$ cat config.mk
export PLATFORM = ihp-sg13g2
export DESIGN_NAME = pdm_cic_decimator
export DESIGN_NICKNAME = d
export VERILOG_FILES = /design/src/rtl/dsp_pkg.sv /design/src/rtl/cic_integrator_chain.sv /design/src/rtl/pdm_cic_decimator.sv
export SDC_FILE = /design/constraint.sdc
export NUM_CORES = 1
export LEC_CHECK = 0
export BUFFER_PORTS_ARGS = -buffer_cell sg13g2_buf_2
export CAP_MARGIN = 20
export CORE_MARGIN = 22
export CORE_UTILIZATION = 37
export CTS_CLUSTER_DIAMETER = 60
export DETAILED_ROUTE_END_ITERATION = 8
export GPL_TIMING_DRIVEN = 0
export SYNTH_ARGS = -nofsm -noshare
export SYNTH_HDL_FRONTEND = slang
export SYNTH_SLANG_ARGS = --single-unit
$ cat constraint.sdc
create_clock -name clk -period 6.1 [get_ports clk]
set_clock_uncertainty 0.15 [all_clocks]
set_input_delay 0.61 -clock clk [delete_from_list [all_inputs] [get_ports clk]]
set_output_delay 0.61 -clock clk [all_outputs]
set_load 0.02 [all_outputs]
$ cat src/rtl/dsp_pkg.sv
`default_nettype none
// ============================================================================
// dsp_pkg: shared CIC decimator types, width helper and PDM mapping constants.
// Rev 1.0
// ============================================================================
package dsp_pkg;

  typedef enum logic [1:0] {
    S_IDLE    = 2'd0,
    S_CAPTURE = 2'd1,
    S_COMB    = 2'd2,
    S_PUSH    = 2'd3
  } cic_state_t;

  // Two-bit signed encodings of the PDM symbols, sign-extended by the user.
  localparam logic [1:0] c_PDM_POS = 2'b01;
  localparam logic [1:0] c_PDM_NEG = 2'b11;

  function automatic int acc_width(input int order, input int decim);
    return order * $clog2(decim) + 2;
  endfunction

endpackage
`default_nettype wire

$ cat src/rtl/cic_integrator_chain.sv
`default_nettype none
// ============================================================================
// cic_integrator_chain: ORDER cascaded wrapping integrators, all stepping on en.
// Rev 1.0
// ============================================================================
module cic_integrator_chain #(
  parameter int ORDER = 4,
  parameter int ACC_W = 22
) (
  input  logic             clk,
  input  logic             rst,
  input  logic             en,
  input  logic [ACC_W-1:0] x,
  output logic [ACC_W-1:0] y
);

  logic [ACC_W-1:0] r_integ [ORDER];

  // Every stage adds the previous stage's old value, forming a pipelined cascade.
  always_ff @(posedge clk or posedge rst) begin
    if (rst) begin
      for (int i = 0; i < ORDER; i++) r_integ[i] <= '0;
    end else if (en) begin
      r_integ[0] <= r_integ[0] + x;
      for (int i = 1; i < ORDER; i++) r_integ[i] <= r_integ[i] + r_integ[i-1];
    end
  end

  assign y = r_integ[ORDER-1];

endmodule
`default_nettype wire

$ cat src/rtl/pdm_cic_decimator.sv
`default_nettype none
// ============================================================================
// pdm_cic_decimator: PDM-to-PCM CIC decimator pushing samples into a sync FIFO.
// Rev 1.0
// ============================================================================
module pdm_cic_decimator
  import dsp_pkg::*;
#(
  parameter int ORDER = 4,
  parameter int DECIM = 32,
  parameter int WIDTH = 18,
  parameter int ACC_W = acc_width(ORDER, DECIM)
) (
  input  logic             clk,
  input  logic             rst,
  input  logic             pdm_en,
  input  logic             pdm_bit,
  input  logic             full,
  output logic             wr_en,
  output logic [WIDTH-1:0] d_out,
  output logic             overflow,
  output logic             busy
);

  localparam int CNT_W = (DECIM > 1) ? $clog2(DECIM) : 1;
  localparam int K_W   = (ORDER > 1) ? $clog2(ORDER) : 1;
  localparam logic [CNT_W-1:0] c_CNT_LAST = CNT_W'(DECIM - 1);
  localparam logic [K_W-1:0]   c_K_LAST   = K_W'(ORDER - 1);

  cic_state_t       r_state;
  cic_state_t       w_state_nxt;
  logic [CNT_W-1:0] r_dec_cnt;
  logic             r_tick;
  logic             w_tick;
  logic [ACC_W-1:0] w_x;
  logic [ACC_W-1:0] w_integ;
  logic [ACC_W-1:0] w_diff;
  logic [ACC_W-1:0] r_snap;
  logic [ACC_W-1:0] r_dly [ORDER];
  logic [K_W-1:0]   r_k;
  logic [WIDTH-1:0] r_dout;
  logic [WIDTH-1:0] w_sample;
  logic             r_ovf;

  assign w_x = pdm_bit ? {{(ACC_W-2){c_PDM_POS[1]}}, c_PDM_POS}
                       : {{(ACC_W-2){c_PDM_NEG[1]}}, c_PDM_NEG};

  cic_integrator_chain #(
    .ORDER (ORDER),
    .ACC_W (ACC_W)
  ) u_integ (
    .clk (clk),
    .rst (rst),
    .en  (pdm_en),
    .x   (w_x),
    .y   (w_integ)
  );

  assign w_tick = pdm_en && (r_dec_cnt == c_CNT_LAST);

  always_ff @(posedge clk or posedge rst) begin
    if (rst) begin
      r_dec_cnt <= '0;
    end else if (pdm_en) begin
      r_dec_cnt <= (r_dec_cnt == c_CNT_LAST) ? '0 : r_dec_cnt + CNT_W'(1);
    end
  end

  always_ff @(posedge clk or posedge rst) begin
    if (rst) r_state <= S_IDLE;
    else     r_state <= w_state_nxt;
  end

  always_comb begin
    w_state_nxt = r_state;
    case (r_state)
      S_IDLE:    if (r_tick) w_state_nxt = S_CAPTURE;
      S_CAPTURE: w_state_nxt = S_COMB;
      S_COMB:    if (r_k == c_K_LAST) w_state_nxt = S_PUSH;
      S_PUSH:    w_state_nxt = S_IDLE;
      default:   w_state_nxt = S_IDLE;
    endcase
  end

  // One subtractor serves every comb stage; r_k selects the stage delay.
  assign w_diff   = r_snap - r_dly[r_k];
  assign w_sample = r_snap[ACC_W-1 -: WIDTH];

  always_ff @(posedge clk or posedge rst) begin
    if (rst) begin
      r_tick <= 1'b0;
      r_snap <= '0;
      r_k    <= '0;
      r_dout <= '0;
      r_ovf  <= 1'b0;
      for (int i = 0; i < ORDER; i++) r_dly[i] <= '0;
    end else begin
      r_tick <= w_tick && !busy;
      if (w_tick && busy) r_ovf <= 1'b1;
      case (r_state)
        S_CAPTURE: begin
          r_snap <= w_integ;
          r_k    <= '0;
        end
        S_COMB: begin
          r_snap     <= w_diff;
          r_dly[r_k] <= r_snap;
          r_k        <= r_k + K_W'(1);
        end
        S_PUSH: begin
          if (full) r_ovf  <= 1'b1;
          else      r_dout <= w_sample;
        end
        default: ;
      endcase
    end
  end

  assign busy     = (r_state != S_IDLE);
  assign wr_en    = (r_state == S_PUSH) && !full;
  assign d_out    = (r_state == S_PUSH) ? w_sample : r_dout;
  assign overflow = r_ovf;

endmodule
`default_nettype wire

# Word-level counts from Yosys, hierarchy flattened
# Index checks and enable logic that the tools add are counted.
dict set report classes {
  n_addsub 7
  mul 0
  div 0
  magnitude_cmp 2
  eq_ne 7
  shifts 0
  muxes 17
  bitwise 2
  n_reduce_logical 12
}
# operator n
set ops {}
lappend ops {{22-bit adder} 4}
lappend ops {{88-bit bitwise mux} 1}
lappend ops {{22-bit 2-to-1 mux} 4}
lappend ops {{22-bit binary-select mux with 2-bit select} 1}
lappend ops {{22-bit demux with 2-bit select} 1}
lappend ops {{22-bit one-hot mux with 2 select lines} 1}
lappend ops {{22-bit subtractor} 1}
lappend ops {{18-bit 2-to-1 mux} 1}
lappend ops {{2-bit one-hot mux with 4 select lines} 1}
lappend ops {{2-bit == test (second input constant)} 3}
lappend ops {{5-bit by 1-bit adder with 5-bit output (second input constant)} 1}
lappend ops {{5-bit == test (second input constant)} 1}
lappend ops {{1-bit logical AND} 5}
lappend ops {{5-bit 2-to-1 mux} 1}
lappend ops {{2-bit 2-to-1 mux} 2}
lappend ops {{2-bit inequality test (second input constant)} 2}
lappend ops {{2-bit one-hot mux with 2 select lines} 1}
lappend ops {{2-bit AND reduction} 2}
lappend ops {{2-bit nonzero test} 2}
lappend ops {{3-bit greater-or-equal comparator (second input constant)} 1}
lappend ops {{3-bit by 1-bit < comparator with 1-bit output (second input constant)} 1}
lappend ops {{1-bit 2-to-1 mux} 3}
lappend ops {{2-bit inverter with 3-bit output} 1}
lappend ops {{2-bit by 1-bit adder with 2-bit output (second input constant)} 1}
lappend ops {{4 further kinds} 5}
dict set report word_totals {
  reg_bits 227
  latchBits 0
  ram_bits 0
  mem_bits_ro 0
  inputBits 5
  output_inout_bits 21
  elab_cells 62
  n_memories 0
}

# Logic depth before layout (Yosys ltp)
dict set report logic_depth {
  depth_word 6
  mapped_depth 20
}

# By module
# Synthesis repeated with hierarchy kept, for this count alone.
dict set report hier_totals {
  hier_cells 1684
  area_unflattened_um2 26881.4
}
# mod n_inst cells_each area_per_inst_um2
set by_module_without_submodules {}
lappend by_module_without_submodules {pdm_cic_decimator 1 712 13840.1}
lappend by_module_without_submodules {cic_integrator_chain 1 972 13041.3}

# Worst setup path before layout
# No wires, ideal clock.
dict set report synth_path {
  path_kind {register -> register}
  start {register r_k[0]}
  end {register r_snap[21]}
  setup_ns 0.135
  arrival_time_ns 2.223
  required_ns 5.815
  path_slack_ns 3.593
  stages_incl_launch_ff 20
  n_path_buf 5
  synth_period_minus_slack_ns 2.507
  path_cell_list {dfrbpq_1 buf_16 mux4_1 a21oi_2 o21ai_1 buf_4 a221oi_1 or3_1 buf_8 nand2_2 a221oi_1 buf_4 o21ai_1 buf_4 a221oi_1 nor3_2 or3_1 nand2_1 a22oi_1 nor4_2}
}
dict set report synth_via {
  elab_chain_cells 6
}
# element line_no
set synth_lines {}
lappend synth_lines {{start, declared} pdm_cic_decimator.sv:40} ;# logic [K_W-1:0] r_k;
lappend synth_lines {{start signal, assigned} pdm_cic_decimator.sv:108} ;# r_k <= r_k + K_W'(1);
lappend synth_lines {{2-bit inverter with 3-bit output (implied by the code)} pdm_cic_decimator.sv:86} ;# assign w_diff = r_snap - r_dly[r_k];
lappend synth_lines {{22-bit binary-select mux with 2-bit select} pdm_cic_decimator.sv:86}
lappend synth_lines {{22-bit 2-to-1 mux (implied by the code) (2 in a row)} pdm_cic_decimator.sv:86}
lappend synth_lines {{22-bit subtractor} pdm_cic_decimator.sv:86}
lappend synth_lines {{22-bit one-hot mux with 2 select lines} pdm_cic_decimator.sv:100} ;# case (r_state)
lappend synth_lines {{end signal, assigned} pdm_cic_decimator.sv:102} ;# r_snap <= w_integ;
lappend synth_lines {{end signal, assigned} pdm_cic_decimator.sv:106} ;# r_snap <= w_diff;
lappend synth_lines {{end, declared} pdm_cic_decimator.sv:38} ;# logic [ACC_W-1:0] r_snap;
# Every way passes these cells. The select of a mux whose other input is x is not followed.
# A chain may end at the register's enable or synchronous reset.

# Final worst setup path
dict set report layout_path {
  start {register r_k[0]}
  end {register r_snap[20]}
}
# Same word-level chain as after synthesis.

==> metrics.cfg <==
[die]
die_h_um = 309
core_area_mm2 = 0.0690
die_area_mm2 = 0.0953
n_tap_cell = 0
rows = 69
ios = 26
initial_core_util_pct = 37.6
die_width_um = 309

[synth]
synth_comb_area_leader = simple AND/OR/NAND/NOR gates
muxShareOfSynthArea_pct = 11.7
synthXorXnorAreaFrac_pct = 10.1
synth_seq_area_share_pct = 42.9
ys_ff_latch = 227
yosys_warnings = 1
synth_cell_types = 37
syn_area_mm2 = 0.0259
synth_compound_area_share_pct = 10.1
synth_nets = 1597
synthSimpleGateAreaFrac_pct = 17.3
synth.avg_cell_area_um2 = 16.3
postSynthCellCount = 1592

[worst_setup_path]
critical_path_arrival_ns = 3.50
critical_path_class = flop to flop
cp-start-kind = flop
regToRegSetupSlack_ns = 2.62
worstPathMaxFanout = 8
cp.required_ns = 6.12
worstSetupEndpointType = flop

[clock_network]
cts_sinks = 227
cts_inserted_buffers = 42
clk_transition_reported_paths_ns = 0.03
holdBufCountCts = 0
htree_levels = 3
clock-root-buffer = buf_8
ctsResizeCount = 0
clk_latency_ns = 0.31
post_cts.repair.setup_buffers = 0
cts_tree = done
clockBufferDepth = 3

[min_path]
hold_class = flop to flop

[power]
p_leak_uw = 2.68
seq_power_share_pct = 36.1
power_uw = 8320
p_switching_uw = 2610
irDropWorstVdd_mv = 7.44
p_int_uw = 5710
power.share.combinational_pct = 44.3
clockPowerShare_pct = 19.6
sw_frac_of_total_pct = 31.4
p_per_area_mw_per_mm2 = 286

[drt]
drc_errors = 0
drt_first_pass_iters = 5
wl_um = 49000
num_vias = 11300
wl_per_cell_um = 27.4
drt_iter0_drc = 554
vias_per_cell = 6.32
drtAntennaViolNets = 0

[place]
post-place-ws_ns = 2.67
portBuffers = 23
place_congestion = 0.455
post-dp-hpwl_um = 37800
placed_area_mm2 = 0.0269

[timing]
tns_ns = 0
fin_crit_ns = 3.48
final_max_slew_viol_count = 0
fin_ws_ns = 2.62
fmax_ghz = 0.287
relSlewSlack_pct = 82.4
rsz0062_at_grt = false
post-route-period-util_pct = 57.0
hold_violations = 0
setup_viol = 0
worst_pin_slew_ns = 0.440
hold_slack_ns = 0.127
drv_fanout = 0

[cells_and_area]
nFillCells = 4102
synthToLayoutAreaGrowth_pct = 12.4
antenna_cells = 0
design_area_mm2 = 0.0291
nets = 1774
drive_above_1_share_pct = 7.82

[global_routing]
grt_util_all_layers_pct = 6.75
grt_overflow = 0
first_global_vias = 11200
grt_max_degree = 9
antenna_found_initial = 0
grt_pass1_wl_um = 77000

[job]
maxCapViolCount = 0

[outcome]
status = finished, final reports clean

area by class of cell:
| class | count | area [um^2] | area share (%) |
|---|---|---|---|
| inverter | 54 | 298 | 1.02 |
| timing repair buffer | 133 | 1010 | 3.46 |
| multi-input combinational | 1105 | 12800 | 43.8 |
| buffer | 206 | 1740 | 5.96 |
| clock buffer | 52 | 2120 | 7.27 |
| clock inverter | 13 | 94.3 | 0.324 |
| sequential | 227 | 11100 | 38.2 |
power by group through the flow:
stage               clock network, uW  registers (uW)  logic (uW)
floorplan                           0            3010        2970
global placement                    0            3050        3440
detailed placement                  0            3030        3640
CTS                              1640            3010        3660
global route                     1700            3040        4060
finish                           1630            3010        3680
cells in the final DEF (no fill, tap or decap):
| master | count |
|---|---|
| buf_1 | 276 |
| dfrbpq_1 | 227 |
| nand2_1 | 182 |
| xnor2_1 | 153 |
| o21ai_1 | 124 |
| mux2_1 | 121 |
| nor2_1 | 115 |
| inv_1 | 54 |
| a21oi_1 | 53 |
| buf_2 | 44 |
| buf_16 | 42 |
| nor3_1 | 40 |
| nand3_1 | 33 |
| a21o_1 | 32 |
| xor2_1 | 28 |
| a221oi_1 | 27 |
| and2_1 | 25 |
| or2_1 | 25 |
| nand2b_1 | 24 |
| mux4_1 | 22 |
| or3_1 | 17 |
| a22oi_1 | 16 |
| buf_8 | 15 |
| nor4_1 | 15 |
| buf_4 | 14 |
| inv_2 | 12 |
| nand4_1 | 10 |
| and3_1 | 10 |
| nor2b_1 | 10 |
| nand3b_1 | 6 |
| nor3_2 | 6 |
| and4_1 | 3 |
| a21oi_2 | 3 |
| or4_1 | 2 |
| nor2_2 | 1 |
| nand2_2 | 1 |
| nor4_2 | 1 |
| inv_4 | 1 |
Yosys cell counts (all sizes together):
| cell type | number | area [um^2] |
|---|---|---|
| nor2b | 10 | 90.7 |
| buf | 206 | 1740 |
| nor3 | 46 | 461 |
| a21oi | 56 | 524 |
| or2 | 25 | 227 |
| nand3 | 33 | 299 |
| a221oi | 27 | 392 |
| nor4 | 16 | 185 |
| mux2 | 121 | 2200 |
| or3 | 17 | 216 |
| inv | 54 | 298 |
| nand4 | 10 | 109 |
| and2 | 25 | 227 |
| a21o | 32 | 406 |
| xnor2 | 153 | 2220 |
| and3 | 10 | 127 |
| a22oi | 16 | 174 |
| nor2 | 116 | 846 |
| nand3b | 6 | 76.2 |
| nand2 | 183 | 1330 |
| nand2b | 24 | 218 |
| o21ai | 124 | 1120 |
| or4 | 2 | 29.0 |
| and4 | 3 | 43.5 |
| dfrbpq | 227 | 11100 |
| mux4 | 22 | 838 |
| xor2 | 28 | 406 |
final timing paths:
| path | from | end | cells after the start |
|---|---|---|---|
| worst max-delay path | r_k[0]$_DFFE_PP0P_ | r_snap[20]$_DFFE_PP0P_ | 18 |
| worst min-delay path | r_dec_cnt[1]$_DFFE_PP0P_ | r_dec_cnt[1]$_DFFE_PP0P_ | 1 |
| worst max register to register | r_k[0]$_DFFE_PP0P_ | r_snap[20]$_DFFE_PP0P_ | 18 |
| worst min register to register | r_dec_cnt[1]$_DFFE_PP0P_ | r_dec_cnt[1]$_DFFE_PP0P_ | 1 |
| max in group asynchronous | rst | r_dly[16]$_DFFE_PP0P_ | 7 |
| min in group asynchronous | rst | u_integ.r_integ[86]$_DFFE_PP0P_ | 4 |
worst max-delay path, cell delays in order, from the launching register on:
cell	delay, ns
dfrbpq_1	0.21
buf_16	0.11
buf_8	0.08
buf_1	0.31
buf_2	0.22
buf_1	0.38
mux4_1	0.34
buf_1	0.14
xnor2_1	0.09
nand4_1	0.12
a21oi_1	0.10
o21ai_1	0.09
buf_4	0.11
a221oi_1	0.25
nor3_2	0.12
o21ai_1	0.16
nand3_1	0.12
xnor2_1	0.13
o21ai_1	0.10
per-layer routing:
layer   wire [um]  vias up  global-route usage [%]
Metal1          -     5899                       -
Metal3      20500      283                    10.2
Metal4       1610        0                   0.136
Metal2      26900     5133                    17.5
Metal5          0        -                       0
state kept, by name, indices dropped and copies added, names as in the netlist:
| signal | flops |
|---|---|
| r_dout | 18 |
| r_dly | 88 |
| overflow | 1 |
| r_k | 2 |
| u_integ.r_integ | 66 |
| r_tick | 1 |
| r_dec_cnt | 5 |
| r_snap | 22 |
| r_state | 2 |
| u_integ.y | 22 |
through the flow:
stage                     util, %  std cells
after floorplan                 -       1592
after global placement       37.9       1615
after detailed placement     39.0       1725
after CTS                    42.2       1790
after global routing         42.2       1790
final                        42.2       1790
cells by family (layout without fill, tap and decap cells):
logic type | count (synthesis) | in the layout
compound gates | 255 | 255
flops | 227 | 227
buf+inv | 260 | 458
mux | 143 | 143
simple gates | 526 | 526
xor+xnor | 181 | 181
(Power assumes the default switching activity.)
